[config.mk]
export PLATFORM = asap7
export DESIGN_NAME = bcd_counter_ndigit
export DESIGN_NICKNAME = d
export VERILOG_FILES = /design/src/rtl/bcd_pkg.sv /design/src/rtl/bcd_digit.sv /design/src/rtl/bcd_counter_ndigit.sv
export SDC_FILE = /design/constraint.sdc
export NUM_CORES = 1
export LEC_CHECK = 0
export BUFFER_PORTS_ARGS = -buffer_cell BUFx2_ASAP7_75t_R
export CELL_PAD_IN_SITES_DETAIL_PLACEMENT = 2
export CELL_PAD_IN_SITES_GLOBAL_PLACEMENT = 2
export CORE_MARGIN = 1.5
export CORE_UTILIZATION = 39
export CORNER = TC
export DETAILED_ROUTE_END_ITERATION = 16
export HOLD_SLACK_MARGIN = 10.0
export PLACE_DENSITY_LB_ADDON = 0.1
export SYNTH_ARGS = -nofsm -noshare
export SYNTH_HDL_FRONTEND = slang
export SYNTH_HIERARCHICAL = 1
export SYNTH_MINIMUM_KEEP_SIZE = 0
export SYNTH_SLANG_ARGS = --single-unit
[constraint.sdc]
# times in ps, capacitances in fF
create_clock -name clk -period 890 [get_ports clk]
set_clock_uncertainty 10 [all_clocks]
set_input_delay 178 -clock clk [delete_from_list [all_inputs] [get_ports clk]]
set_output_delay 178 -clock clk [all_outputs]
set_load 3 [all_outputs]
[src/rtl/bcd_pkg.sv]
// Shared BCD digit type, limits and validity helper for the N-digit counter.
// Build option: BCD_COUNTER_SAT_EN selects saturating instead of wrapping count.
package bcd_pkg;

  localparam logic [3:0] BCD_MAX = 4'd9;
  localparam logic [3:0] BCD_MIN = 4'd0;

  typedef logic [3:0] bcd_digit_t;

  function automatic logic is_bcd(input bcd_digit_t d);
    return (d <= BCD_MAX);
  endfunction

endpackage

[src/rtl/bcd_digit.sv]
// One decade cell: steps its digit up or down when step_in is set and
// raises carry_o when the step rolls past 9 (up) or below 0 (down).
module bcd_digit
  import bcd_pkg::*;
(
  input  bcd_digit_t d_i,
  input  logic       step_in,
  input  logic       up,
  output bcd_digit_t d_o,
  output logic       carry_o
);

  logic at_max;
  logic at_min;

  assign at_max  = (d_i == BCD_MAX);
  assign at_min  = (d_i == BCD_MIN);
  assign carry_o = step_in & (up ? at_max : at_min);

  always_comb begin
    d_o = d_i;
    if (step_in) begin
      if (up) d_o = at_max ? BCD_MIN : d_i + 4'd1;
      else    d_o = at_min ? BCD_MAX : d_i - 4'd1;
    end
  end

endmodule

[src/rtl/bcd_counter_ndigit.sv]
// N-digit packed-BCD counter with enable, up/down, checked load and wrap flag.
// Build option: BCD_COUNTER_SAT_EN saturates at all-9s/all-0s with wrap tied 0.
module bcd_counter_ndigit
  import bcd_pkg::*;
#(
  parameter int DIGITS = 2
) (
  input  logic                clk,
  input  logic                reset,
  input  logic                en,
  input  logic                up,
  input  logic                load,
  input  logic [4*DIGITS-1:0] load_val,
  output logic [4*DIGITS-1:0] count,
  output logic                wrap,
  output logic                load_err
);

  logic [4*DIGITS-1:0] count_q, count_d;
  logic                wrap_q, wrap_d;
  logic                lerr_q, lerr_d;

  logic [DIGITS:0]     step;
  logic [4*DIGITS-1:0] step_val;
  logic                load_ok;

  // step[g] ripples: digit g moves only when all lower digits roll over
  assign step[0] = 1'b1;

  for (genvar g = 0; g < DIGITS; g++) begin : g_dig
    bcd_digit u_dig (
      .d_i     (count_q[4*g +: 4]),
      .step_in (step[g]),
      .up      (up),
      .d_o     (step_val[4*g +: 4]),
      .carry_o (step[g+1])
    );
  end

  always_comb begin
    load_ok = 1'b1;
    for (int i = 0; i < DIGITS; i++) begin
      if (!is_bcd(load_val[4*i +: 4])) load_ok = 1'b0;
    end
  end

  always_comb begin
    count_d = count_q;
    wrap_d  = 1'b0;
    lerr_d  = 1'b0;
    if (load) begin
      if (load_ok) count_d = load_val;
      else         lerr_d  = 1'b1;
    end else if (en) begin
`ifdef BCD_COUNTER_SAT_EN
      if (!step[DIGITS]) count_d = step_val;
`else
      count_d = step_val;
      wrap_d  = step[DIGITS];
`endif
    end
  end

  always_ff @(posedge clk) begin
    if (reset) begin
      count_q <= '0;
      wrap_q  <= 1'b0;
      lerr_q  <= 1'b0;
    end else begin
      count_q <= count_d;
      wrap_q  <= wrap_d;
      lerr_q  <= lerr_d;
    end
  end

  assign count    = count_q;
  assign wrap     = wrap_q;
  assign load_err = lerr_q;

endmodule

[asap7_excerpts/config.mk]
# Some lines of asap7/config.mk
# The design's config.mk overrides what is set with ?=.
export DONT_USE_CELLS          = *x1p*_ASAP7* *xp*_ASAP7*
export DONT_USE_CELLS          += SDF* ICG*
export MIN_ROUTING_LAYER       ?= M2
export MIN_CLK_ROUTING_LAYER   ?= M4
export MAX_ROUTING_LAYER       ?= M7
[asap7_excerpts/tech.lef]
# Some lines of asap7/lef/asap7_tech_1x_201209.lef
LAYER M2
  TYPE ROUTING ;
  DIRECTION HORIZONTAL ;
  WIDTH 0.018 ;
  PITCH 0.045 0.036 ;
END M2
LAYER M3
  TYPE ROUTING ;
  DIRECTION VERTICAL ;
  PITCH 0.036 ;
  WIDTH 0.018 ;
END M3
LAYER M4
  TYPE ROUTING ;
  DIRECTION HORIZONTAL ;
  PITCH 0.048 ;
  WIDTH 0.024 ;
END M4
LAYER M5
  TYPE ROUTING ;
  DIRECTION VERTICAL ;
  PITCH 0.048 ;
  WIDTH 0.024 ;
END M5
LAYER M6
  TYPE ROUTING ;
  DIRECTION HORIZONTAL ;
  PITCH 0.064 ;
  WIDTH 0.032 ;
END M6
LAYER M7
  TYPE ROUTING ;
  DIRECTION VERTICAL ;
  PITCH 0.064 ;
  WIDTH 0.032 ;
  TYPE ROUTING ;
  DIRECTION VERTICAL ;
END M7
# Some lines of asap7/lef/asap7sc7p5t_28_R_1x_220121a.lef
SITE asap7sc7p5t
  CLASS CORE ;
  SIZE 0.054 BY 0.270 ;
END asap7sc7p5t
[asap7_excerpts/setRC.tcl]
# Some lines of asap7/setRC.tcl
# Resistance in kohm and capacitance in fF, per um of wire. Final timing uses extracted values instead.
set_layer_rc -layer M2 -resistance 4.62311E-02 -capacitance 1.84542E-01
set_layer_rc -layer M3 -resistance 3.63251E-02 -capacitance 1.53955E-01
set_layer_rc -layer M4 -resistance 2.03083E-02 -capacitance 1.89434E-01
set_layer_rc -layer M5 -resistance 1.93005E-02 -capacitance 1.71593E-01
set_layer_rc -layer M6 -resistance 1.18619E-02 -capacitance 1.76146E-01
set_layer_rc -layer M7 -resistance 1.25311E-02 -capacitance 1.47030E-01
set_wire_rc -signal -resistance 3.23151E-02 -capacitance 1.73323E-01
set_wire_rc -clock -resistance 5.13971E-02 -capacitance 1.44549E-01
[asap7_excerpts/cells.lib]
/* Parts of the Liberty data used for synthesis and timing (excerpt, values as in the source).
   Cells: for some kinds of gate, the type with the most total area after synthesis of the first
   run. Some cells of the worst setup path after synthesis of the first run are included. Some of
   that path's arcs have their delay table, with only the index points near the path's slews and
   loads. Where several tables fit an arc's edges, the slowest sets its delay; tables that set no
   delay on this path are left out. All files have the units and conditions of the first. Other
   cells, attributes and tables are omitted. */
/* asap7/lib/NLDM/asap7sc7p5t_AO_RVT_TT_nldm_211120.lib.gz */
library (asap7sc7p5t_AO_RVT_TT_nldm_211120) {
  delay_model : table_lookup;
  capacitive_load_unit (1,ff);
  leakage_power_unit : "1pW";
  time_unit : "1ps";
  voltage_unit : "1V";
  input_threshold_pct_fall : 50;
  input_threshold_pct_rise : 50;
  nom_temperature : 25;
  nom_voltage : 0.7;
  output_threshold_pct_fall : 50;
  output_threshold_pct_rise : 50;
  slew_lower_threshold_pct_fall : 10;
  slew_lower_threshold_pct_rise : 10;
  slew_upper_threshold_pct_fall : 90;
  slew_upper_threshold_pct_rise : 90;
  operating_conditions (PVT_0P7V_25C) {
    process : 1;
    temperature : 25;
    voltage : 0.7;
  }
  lu_table_template (delay_template_7x7_x1) {
    variable_1 : input_net_transition;
    variable_2 : total_output_net_capacitance;
  }
  cell (AO222x2_ASAP7_75t_R) {
    area : 0.17496;
    pin (Y) {
      direction : output;
      function : "(A1 * A2) + (B1 * B2) + (C1 * C2)";
      timing () {
        related_pin : "A2";
        timing_sense : positive_unate;
        timing_type : combinational;
        when : "(A1 * B1 * !B2 * !C1 * !C2)";
        cell_rise (delay_template_7x7_x1) {
          index_1 ("5, 10, 20, 40");
          index_2 ("1.44, 2.88, 5.76");
          values ( \
            "26.482, 30.5117, 37.2564", \
            "27.6895, 31.7081, 38.4607", \
            "29.9928, 34.0152, 40.7548", \
            "34.5916, 38.6088, 45.3527" \
          );
        }
      }
    }
    pin (A1) {
      direction : input;
      capacitance : 0.547959;
    }
    pin (A2) {
      direction : input;
      capacitance : 0.514666;
    }
    pin (B1) {
      direction : input;
      capacitance : 0.544398;
    }
    pin (B2) {
      direction : input;
      capacitance : 0.499046;
    }
    pin (C1) {
      direction : input;
      capacitance : 0.589144;
    }
    pin (C2) {
      direction : input;
      capacitance : 0.545787;
    }
  }
  cell (AOI211x1_ASAP7_75t_R) {
    area : 0.17496;
    leakage_power () {
      value : 89.8689;
    }
    pin (Y) {
      direction : output;
      function : "(!A1 * !B * !C) + (!A2 * !B * !C)";
    }
    pin (A1) {
      direction : input;
      capacitance : 0.821352;
    }
    pin (A2) {
      direction : input;
      capacitance : 0.905058;
    }
    pin (B) {
      direction : input;
      capacitance : 0.880672;
    }
    pin (C) {
      direction : input;
      capacitance : 0.96419;
    }
  }
  cell (AOI21x1_ASAP7_75t_R) {
    area : 0.11664;
    pin (Y) {
      direction : output;
      function : "(!A1 * !B) + (!A2 * !B)";
      timing () {
        related_pin : "A2";
        timing_sense : negative_unate;
        timing_type : combinational;
        cell_fall (delay_template_7x7_x1) {
          index_1 ("5, 10, 20");
          index_2 ("0.36, 0.72, 1.44");
          values ( \
            "6.73673, 7.811, 9.91174", \
            "7.90629, 9.02455, 11.1392", \
            "9.68339, 10.9649, 13.3614" \
          );
        }
      }
    }
    pin (A1) {
      direction : input;
      capacitance : 1.11252;
    }
    pin (A2) {
      direction : input;
      capacitance : 0.963289;
    }
    pin (B) {
      direction : input;
      capacitance : 1.13437;
    }
  }
}
/* asap7/lib/NLDM/asap7sc7p5t_INVBUF_RVT_TT_nldm_220122.lib.gz */
library (asap7sc7p5t_INVBUF_RVT_TT_nldm_211120) {
  lu_table_template (delay_template_7x7_x1) {
    variable_1 : input_net_transition;
    variable_2 : total_output_net_capacitance;
  }
  cell (BUFx6f_ASAP7_75t_R) {
    area : 0.1458;
    leakage_power () {
      value : 409.272;
    }
    pin (Y) {
      direction : output;
      function : "A";
      timing () {
        related_pin : "A";
        timing_sense : positive_unate;
        timing_type : combinational;
        cell_rise (delay_template_7x7_x1) {
          index_1 ("5, 10, 20");
          index_2 ("5.76, 11.52, 23.04");
          values ( \
            "17.1104, 21.3629, 29.3102", \
            "18.8364, 23.095, 31.0416", \
            "22.1322, 26.3731, 34.3126" \
          );
        }
      }
    }
    pin (A) {
      direction : input;
      capacitance : 1.20287;
    }
  }
}
/* asap7/lib/NLDM/asap7sc7p5t_OA_RVT_TT_nldm_211120.lib.gz */
library (asap7sc7p5t_OA_RVT_TT_nldm_211120) {
  cell (OA31x2_ASAP7_75t_R) {
    area : 0.2187;
    leakage_power () {
      value : 191.122;
    }
    pin (Y) {
      direction : output;
      function : "(A1 * B1) + (A2 * B1) + (A3 * B1)";
    }
    pin (A1) {
      direction : input;
      capacitance : 0.881756;
    }
    pin (A2) {
      direction : input;
      capacitance : 0.886317;
    }
    pin (A3) {
      direction : input;
      capacitance : 1.06364;
    }
    pin (B1) {
      direction : input;
      capacitance : 0.5018;
    }
  }
}
/* asap7/lib/NLDM/asap7sc7p5t_SEQ_RVT_TT_nldm_220123.lib */
library (asap7sc7p5t_SEQ_RVT_TT_nldm_220123) {
  cell (DFFHQNx1_ASAP7_75t_R) {
    area : 0.2916;
    leakage_power () {
      value : 229.737;
    }
    pin (QN) {
      direction : output;
      function : "IQN";
    }
    pin (CLK) {
      direction : input;
      capacitance : 0.474736;
    }
    pin (D) {
      direction : input;
      capacitance : 0.558822;
    }
    ff (IQN,IQNN) {
      clocked_on : "CLK";
      next_state : "!D";
    }
  }
}
/* asap7/lib/NLDM/asap7sc7p5t_SIMPLE_RVT_TT_nldm_211120.lib.gz */
library (asap7sc7p5t_SIMPLE_RVT_TT_nldm_211120) {
  lu_table_template (delay_template_7x7_x1) {
    variable_1 : input_net_transition;
    variable_2 : total_output_net_capacitance;
  }
  cell (AND3x1_ASAP7_75t_R) {
    area : 0.08748;
    pin (Y) {
      direction : output;
      function : "(A * B * C)";
      timing () {
        related_pin : "C";
        timing_sense : positive_unate;
        timing_type : combinational;
        cell_rise (delay_template_7x7_x1) {
          index_1 ("10, 20");
          index_2 ("0.72, 1.44");
          values ( \
            "24.2844, 28.0267", \
            "26.0358, 29.7683" \
          );
        }
      }
    }
    pin (A) {
      direction : input;
      capacitance : 0.589755;
    }
    pin (B) {
      direction : input;
      capacitance : 0.553015;
    }
    pin (C) {
      direction : input;
      capacitance : 0.55229;
    }
  }
}
**Word level (Yosys, flattened, before mapping)**

Index checks and enable logic that the tools add are counted.

- Bits of input ports: 13
- Register bits: 10
- Word-level logic and storage cells: 39
- Output and inout bits: 10

- Add/subtract/negate cells: 4
- Magnitude comparators: 2
- Reductions and logical operators: 8
- Multiplexer cells: 15
- Bitwise logic cells: 3
- Eq/ne operators: 3

Operators with widths:

| operator | number |
|---|---|
| $mux 4 | 7 |
| $mux 8 | 3 |
| $add 4x1->4 const B | 2 |
| $eq 4x4->1 const B | 2 |
| $le 4x4->1 const B | 2 |
| $logic_not 4->1 | 2 |
| $sub 4x1->4 const B | 2 |
| $mux 1 | 5 |
| $reduce_bool 2->1 | 2 |
| $reduce_and 3->1 | 1 |
| $reduce_or 3->1 | 1 |
| $ne 2x1->1 const B | 1 |
| $not 1->1 | 2 |
| $reduce_and 2->1 | 1 |
| $reduce_or 2->1 | 1 |
| $and 1x1->1 | 1 |

**Depth between registers and ports, before layout**

Gate-level depths: netlist of the first run.

- Depth in word-level cells: 6
- Depth in mapped cells: 11
- Mapped depth without buffers: 9

**By module**

The synthesis of the first run kept the hierarchy.

By module, submodules not included:

| module | times used | cells each | sequential area each (um2) | area each (um2) |
|---|---|---|---|---|
| bcd_counter_ndigit | 1 | 65 | 2.916 | 9.667 |
| bcd_digit | 2 | 36 | 0.000 | 3.718 |

**Worst setup path before layout of the first run**

No wires, ideal clock.

- Path type: input -> register
- Start point: in up
- End point: reg count_q[7], in the netlist count[7]
- Library setup time: 20.8 ps
- Stages on the path: 10
- Path slack: 459.9 ps
- Data required time: 859.2 ps
- Arrival time: 399.3 ps
- Buffers on the path: 2
- Path through: BUFx6f > AND3x1 > AO21x1 > AND4x1 > BUFx6f > AND5x1 > AO21x1 > AO222x2 > AOI21x1 > AOI211x1

- Elaborated cells between the ends (all ways): 7
- Classes of those cells: mux: 5; reduce/logical: 2

RTL lines:

| item | RTL line | text |
|---|---|---|
| start, declared | bcd_counter_ndigit.sv:11 | `input logic up,` |
| $mux 1 | bcd_digit.sv:18 | `assign carry_o = step_in & (up ? at_max : at_min);` |
| net step[1] | bcd_counter_ndigit.sv:23 | `logic [DIGITS:0] step;` |
| $reduce_bool 2->1 (no source line) | n/a |  |
| $reduce_and 3->1 (no source line) | n/a |  |
| end signal, assigned | bcd_counter_ndigit.sv:70 | `count_q <= count_d;` |
| end, declared | bcd_counter_ndigit.sv:19 | `logic [4*DIGITS-1:0] count_q, count_d;` |

The timed path passes the listed nets, and every way through them passes these cells. The select of a mux whose other input is x is not followed.
A chain may end at the register's enable or synchronous reset.

**Worst setup path in the final report of the first run**

Same ends and word-level chain as after synthesis.

**Cells and area after synthesis of the first run, for the excerpt's cell types**

Instances and area:

| cell type | number | area (um2) |
|---|---|---|
| DFFHQNx1 | 10 | 2.916 |
| OA31x2 | 8 | 1.750 |
| AOI211x1 | 8 | 1.400 |
| BUFx6f | 9 | 1.312 |
| AOI21x1 | 8 | 0.933 |
| AND3x1 | 6 | 0.525 |
| AO222x2 | 2 | 0.350 |
| other types (22) | 86 | 7.917 |
| all cells | 137 | 17.102 |

**Slew, load and delay along the worst setup path after synthesis of the first run**

No wires, ideal clock.

- Path type: input -> register
- Arrival at the input port: 178.0 ps

Arcs:

| cell type | arc | edge in and out | input transition (ps) | fanout | output load (fF) | cell delay (ps) |
|---|---|---|---|---|---|---|
| BUFx6f | A->Y | rise->rise | 0.0 | 8 | 6.91 | 16.2 |
| AND3x1 | C->Y | rise->rise | 14.4 | 1 | 0.56 | 24.3 |
| AO21x1 | B->Y | rise->rise | 12.8 | 1 | 0.57 | 15.7 |
| AND4x1 | D->Y | rise->rise | 10.1 | 1 | 1.20 | 33.3 |
| BUFx6f | A->Y | rise->rise | 19.0 | 9 | 6.62 | 22.4 |
| AND5x1 | E->Y | rise->rise | 14.1 | 1 | 0.56 | 41.0 |
| AO21x1 | B->Y | rise->rise | 16.3 | 1 | 0.51 | 16.5 |
| AO222x2 | A2->Y | rise->rise | 10.6 | 1 | 0.96 | 26.5 |
| AOI21x1 | A2->Y | rise->fall | 12.8 | 1 | 0.91 | 10.1 |
| AOI211x1 | A2->Y | fall->rise | 18.7 | 1 | 0.56 | 15.2 |

- Arrival time: 399.3 ps
- Data required time: 859.2 ps
- Path slack: 459.9 ps

==> summary.txt, run 1 <==
Logic synthesis
  – Post-synth top area share: 0.1705
  – Number of synthesized register bits: 10
  – Sequential element share of the synthesized area: 0.1705
  – Main area contributors after synthesis: DFFHQNx1 17%, OA31x2 10%, AOI211x1 8.2%, BUFx6f 7.7%, AOI21x1 5.5%
  – Synth cell types: 29
  – Ys flop type: DFFHQNx1
  – Synth area leader: DFFHQNx1
  – Post-Syn Area: 17.10 um2
  – Post-Syn Instances: 137
  – Async set-or-reset flop fraction in the synthesized netlist: 0
  – Synth warn: 34
  – Post-Syn Area per Cell: 0.1248 um2
  – Net Count, Synth: 150

Final layout
  – Filler cells: 296
  – Ant diodes: 0
  – Sequential Area: 2.916 um2
  – Final cell count without fillers: ~200
  – Area Overhead vs Synth: 9.380%
  – Multi-input gate area: between 10 and 15 um2
  – Fin area: 18.71 um2
  – Fraction of layout cells with a size suffix above 1: 0.4467
  – Fin nets: 165
  – Final core occ: 0.4382

Timing
  – Final setup violation count: 0
  – Fin crit share: 0.4977
  – RSZ-0062 raised after global routing: no
  – Fmax: roughly 2300 MHz
  – Tmin final: 442.9 ps
  – Slew @ Worst Pin: roughly 100 ps
  – Setup TNS: 0 ps
  – Relative slew slack: 0.6778
  – Final-report max-slew violation count: 0
  – Hold Vio Cnt, Final: 0

Floorplanning
  – Starting Density: 0.4006
  – Row count: 24
  – Chip width: between 9 and 10 um
  – Top-Level Pins: 23
  – Die H: between 9 and 10 um
  – Core ar.: between 40 and 50 um2
  – Die ar.: 92.58 um2

Detailed routing
  – Drt drc: 0
  – Vias: between 1000 and 1500
  – Final ANT Viol Nets: 0
  – Pre-antenna DRT Iters: 2
  – Final Routed Wirelength: 378 um
  – DR vias/cell: 6.495
  – Routed wire length per instance: 1.909 um
  – Iteration-0 DRC Markers: 23

Run status
  – Run status: complete, no violations

Worst setup path
  – Worst EP arrival: ~460 ps
  – Critical Path Fanout Max: 16
  – Worst Setup Start Kind: primary input
  – Setup CP Type: primary input to flip-flop
  – Worst Setup End Kind: flip-flop
  – Reg2Reg Setup Slack: 516 ps
  – WP data required: between 900 and 1000 ps

Global routing
  – GRT overflow: 0
  – GRT Overall Usage: 0.05071
  – First-pass GRT wire length: approximately 600 um
  – Largest net degree at the start of global routing: 17
  – Vias in the first global route: ~1300

Place
  – Input/output buffers: 22
  – Dpl cell area: ~18 um2
  – DP Cell Count: 195
  – Dpl hpwl: 298.4 um
  – Routability cong.: slightly below 0.5

Clock tree
  – Post-cts hold buffer count: 0
  – Clock sink total: 10
  – CTS Buf Count: 3
  – CTS Buffer Depth: 2
  – CTS tree: done
  – Post_cts resized: 0
  – Worst-Skew Late Latency: roughly 39 ps
  – CTS root buf: BUFx2
  – Worst-path clk slew: approximately 18 ps
  – H-tree depth: 1
  – Post-CTS setup buffers: 0

Pwr
  – Peak supply drop: between 0.0004 and 0.0005 V
  – Pwr dens: about 2500 nW/um2
  – P_leak: 13.86 nW

Job
  – Max Cap Violations: 0

Hold path
  – Hold Path Class: flip-flop to flip-flop
==> area by class of cell <==
class | instances | share of cell area
clock buffers | 3 | 0.01169
inverters | 20 | 0.05066
multi-input cells | 94 | 0.6189
flip-flops and latches | 10 | 0.1559
well taps | 48 | 0.07482
tie cells | 1 | 0.002338
repair buffers | 22 | 0.08574
==> routing by layer <==
metal | wire [um] | up-vias | GRT usage
M5 | 13 | 0 | 0.01271
M1 | - | 514 | -
M3 | 195 | 48 | 0.1110
M6 | 0 | 0 | 0
M4 | 24 | 11 | 0.01950
M7 | 0 | - | 0
M2 | 145 | 713 | 0.1003
==> per-stage QoR <==
step / hold slack [ps] / total power (W) / worst slack (ps)
2_1_floorplan: 57.97 / 0.00003758 / 459.9
3_3_place_gp: 59.25 / 0.00003917 / 411.6
3_5_place_dp: 60.48 / 0.00003955 / 403.9
4_1_cts: 60.73 / 0.00004691 / 448.3
5_1_grt: 63.22 / 0.00004831 / 437.9
6_report: 59.69 / 0.00004665 / 447.1
==> critical path, stage by stage <==
cell	delay, ps
BUFx2	43
AND3x1	33
AO21x1	17
AND4x1	63
AND5x1	49
AO21x1	17
AO222x2	27
AOI21x1	11
AOI211x1	16
==> layout by cell type (no fill, tap or decap), drive strengths merged <==
| master | Yosys | routed |
|---|---|---|
| BUF | 12 | 25 |
| INV | 20 | 20 |
| AO21 | 12 | 12 |
| DFFHQN | 10 | 10 |
| AND2 | 10 | 10 |
| NOR2 | 9 | 9 |
| AOI21 | 8 | 8 |
| OA31 | 8 | 8 |
| AOI211 | 8 | 8 |
| OA21 | 7 | 7 |
| AND3 | 6 | 6 |
| AND4 | 5 | 5 |
| OA211 | 4 | 4 |
| OAI21 | 4 | 4 |
| AO32 | 2 | 2 |
| XOR2 | 2 | 2 |
| AND5 | 2 | 2 |
| NAND2 | 2 | 2 |
| AO22 | 2 | 2 |
| AO222 | 2 | 2 |
| NOR3 | 1 | 1 |
| TIEHI | 1 | 1 |
==> path summary, 6_finish.rpt <==
check	startpoint	endpoint	cells after the start
worst max-delay path	up	count[7]$_SDFFE_PP0P_	9
worst min-delay path	count[6]$_SDFFE_PP0P_	count[6]$_SDFFE_PP0P_	2
worst max register to register	count[0]$_SDFFE_PP0P_	count[7]$_SDFFE_PP0P_	9
worst min register to register	count[6]$_SDFFE_PP0P_	count[6]$_SDFFE_PP0P_	2
==> synth_stat cells (all sizes together) (4+ instances only) <==
| master | number |
|---|---|
| INV | 20 |
| AO21 | 12 |
| BUF | 12 |
| AND2 | 10 |
| DFFHQN | 10 |
| NOR2 | 9 |
| AOI211 | 8 |
| AOI21 | 8 |
| OA31 | 8 |
| OA21 | 7 |
| AND3 | 6 |
| AND4 | 5 |
| OA211 | 4 |
| OAI21 | 4 |
==> logic make-up after synthesis <==
logic type | Yosys count | share of synthesized area
AOI/OAI and AO/OA | 57 | 0.4493
xor gates and xnor gates | 2 | 0.01876
buffers and inverters | 32 | 0.1500
DFF | 10 | 0.1705
other | 1 | 0.002558
and+or+nand+nor | 35 | 0.2089
==> registers in the layout (all words and copies together), names as in the netlist <==
name / count
count: 8
load_err: 1
wrap: 1
==> where the power goes <==
part,internal [W],switching [W]
Clock,0.00000347,0.00000425
Combinational,0.0000100,0.0000134
Sequential,0.0000149,0.000000592
Total,0.0000284,0.0000182
Note: power is estimated with default switching activity, not from simulation.
==> run 2: changes to the inputs <==
Settings changed: CORE_UTILIZATION 39 to 36.
Clock period 890 ps to 410 ps, I/O delays scaled along.
==> run 2 against run 1 <==
Effect of this change:
- die area grew 5.7%
- combinational power grew 120%
- non-clock buffer count grew 2
- hold slack lost 6.3 ps
- utilization shrank 2.9 points
- first-iteration DRC count shrank 30%
- critical path depth is the same
- critical path type is now flip-flop to flip-flop
- largest power group unchanged
- highest routed layer unchanged
==> summary.txt, run 2 (synthesized netlist as in run 1, its figures left out) <==
Detailed routing
  – Routed wire length per instance: 1.921 um
  – M2 WL: about 150 um
  – Pre-antenna DRT Iters: 2
  – M3 wire length: 200 um
  – Final Routed Wirelength: about 390 um
  – DR vias/cell: roughly 6.4
  – Vias: 1287
  – M4 wire len: 22 um
  – Final ANT Viol Nets: 0
  – Iteration-0 DRC Markers: 16
  – Drt drc: 0

Hold path
  – Hold Path Class: primary input to flip-flop
  – WHS Path Cells: 2
  – Worst hold start: en
  – Hold Crit Endpoint: wrap$_SDFF_PP0_

Timing
  – Hold Vio Cnt, Final: 0
  – Final setup violation count: 0
  – Fin crit share: 0.8577
  – RSZ-0062 raised after global routing: no
  – Setup TNS: 0 ps
  – Tmin final: around 350 ps
  – Fmax: ~2800 MHz
  – Final-report max-slew violation count: 0
  – Final WS setup: between 50 and 60 ps
  – Relative slew slack: 0.6948
  – Slew @ Worst Pin: 97.65 ps

Place
  – Input/output buffers: 22
  – Dpl hpwl: 306.2 um
  – DP Cell Count: between 150 and 200
  – Setup WS pre-CTS: about 40 ps
  – Routability cong.: 0.4816

Worst setup path
  – Slowest-stage cell, CP: AND4x1
  – WP data required: approximately 420 ps
  – Slowest stage delay, CP: slightly above 60 ps
  – Critical Path Fanout Max: 9
  – Setup CP Type: flip-flop to flip-flop
  – Worst Setup Start Kind: flip-flop
  – Worst EP arrival: about 370 ps
  – Critical Path Source: count[3]$_SDFFE_PP0P_
  – R2r worst-path depth: 9
  – Reg2Reg Capture Point: count[7]$_SDFFE_PP0P_
  – Most frequent CP cell: AO21x1
  – Worst Setup End Kind: flip-flop
  – Cell Chain, Critical Path: INVx1 -> AND3x1 -> AO21x1 -> AND4x1 -> AND5x1 -> AO21x1 -> AO222x2 -> AOI21x1 -> AOI211x1
  – Reg2Reg Setup Slack: between 50 and 60 ps
  – RR Startpoint: count[3]$_SDFFE_PP0P_

Global routing
  – First-pass GRT wire length: roughly 650 um
  – Largest net degree at the start of global routing: 13
  – GRT Overall Usage: 0.05089
  – GRT overflow: 0
  – Vias in the first global route: roughly 1400

Clock tree
  – Worst-path clk slew: 19 ps
  – CTS tree: done
  – CTS Buf Count: 3
  – Clock sink total: 10
  – CTS Buffer Depth: 2
  – Worst-Skew Late Latency: roughly 40 ps
  – Post_cts resized: 0
  – Post-cts hold buffer count: 0
  – Post-CTS setup buffers: 0
  – H-tree depth: 1
  – CTS root buf: BUFx2

Final layout
  – Leading cell type in the layout, fill and taps excluded: BUFx2
  – Final cell count without fillers: ~200
  – Final core occ: 0.4091
  – Area Overhead vs Synth: 10.74%
  – Max reg flops: 8
  – Commonest non-fill, non-tap cells in the layout: 25 x BUFx2, 17 x INVx1, 10 x DFFHQNx1
  – Ant diodes: 0
  – Fraction of layout cells with a size suffix above 1: 0.4539
  – Fin nets: between 150 and 200

Floorplanning
  – Core ar.: approximately 46 um2
  – Top-Level Pins: 23
  – Chip width: a little under 10 um
  – Starting Density: 0.3694
  – Die ar.: about 98 um2
  – Die H: 9.892 um
  – Row count: 25

Pwr
  – Peak supply drop: ~0.00064 V
  – Pwr dens: between 5000 and 6000 nW/um2
  – P_leak: ~14 nW

Job
  – Max Cap Violations: 0

Run status
  – Run status: complete, no violations
## run 2: changes by cell type in the layout (fill, tap and decap cells not counted), sizes merged
cell  delta
BUF      +2
## run 2: final cells by class
| cell class | instances | area [um2] |
|---|---|---|
| multi-input combinational | 94 | 11.58 |
| sequential | 10 | 2.916 |
| tie | 1 | 0.04374 |
| inverter | 20 | 0.9477 |
| fill | 318 | 27.35 |
| clock buffer | 3 | 0.2187 |
| tap | 50 | 1.458 |
| timing repair buffer | 24 | 1.779 |
## run 2: routing by layer
metal  vias up  share of wire  GRT usage
M7           -              0          0
M6           0              0          0
M5           0          0.034    0.01702
M4          20          0.057    0.01438
M3          45           0.52     0.1083
M2         704           0.39     0.1052
M1         518              -          -
## run 2: how the worst max path moves through the flow
stage                       endpoint  slack (ps)  cells after the start
2_1_floorplan  count[7]$_SDFFE_PP0P_          67                     11
3_3_place_gp   count[7]$_SDFFE_PP0P_          46                      9
3_5_place_dp   count[7]$_SDFFE_PP0P_          40                      9
4_1_cts        count[7]$_SDFFE_PP0P_          59                      9
5_1_grt        count[7]$_SDFFE_PP0P_          47                      9
6_report       count[7]$_SDFFE_PP0P_          58                      9
## run 2: where the power goes
group / internal (W) / switching (W)
clock network: 0.00000754 / 0.00000942
logic: 0.0000223 / 0.0000291
registers: 0.0000324 / 0.00000143
total: 0.0000622 / 0.0000399
## run 2: metrics by stage
step,cell area [um2],hold WS [ps],power [W]
floorplan,17.10,57.97,0.00008155
global placement,18.72,60.05,0.00008568
detailed placement,18.72,60.39,0.00008640
CTS,18.94,52.74,0.0001027
global route,18.94,52.11,0.0001063
finish,18.94,53.35,0.0001021
## run 2: critical path: cells and delay by family (launching register included)
family | cells | cell delay, ps
compound gates | 5 | 88
buf+inv | 1 | 37
simple gates | 3 | 144
flops | 1 | 56
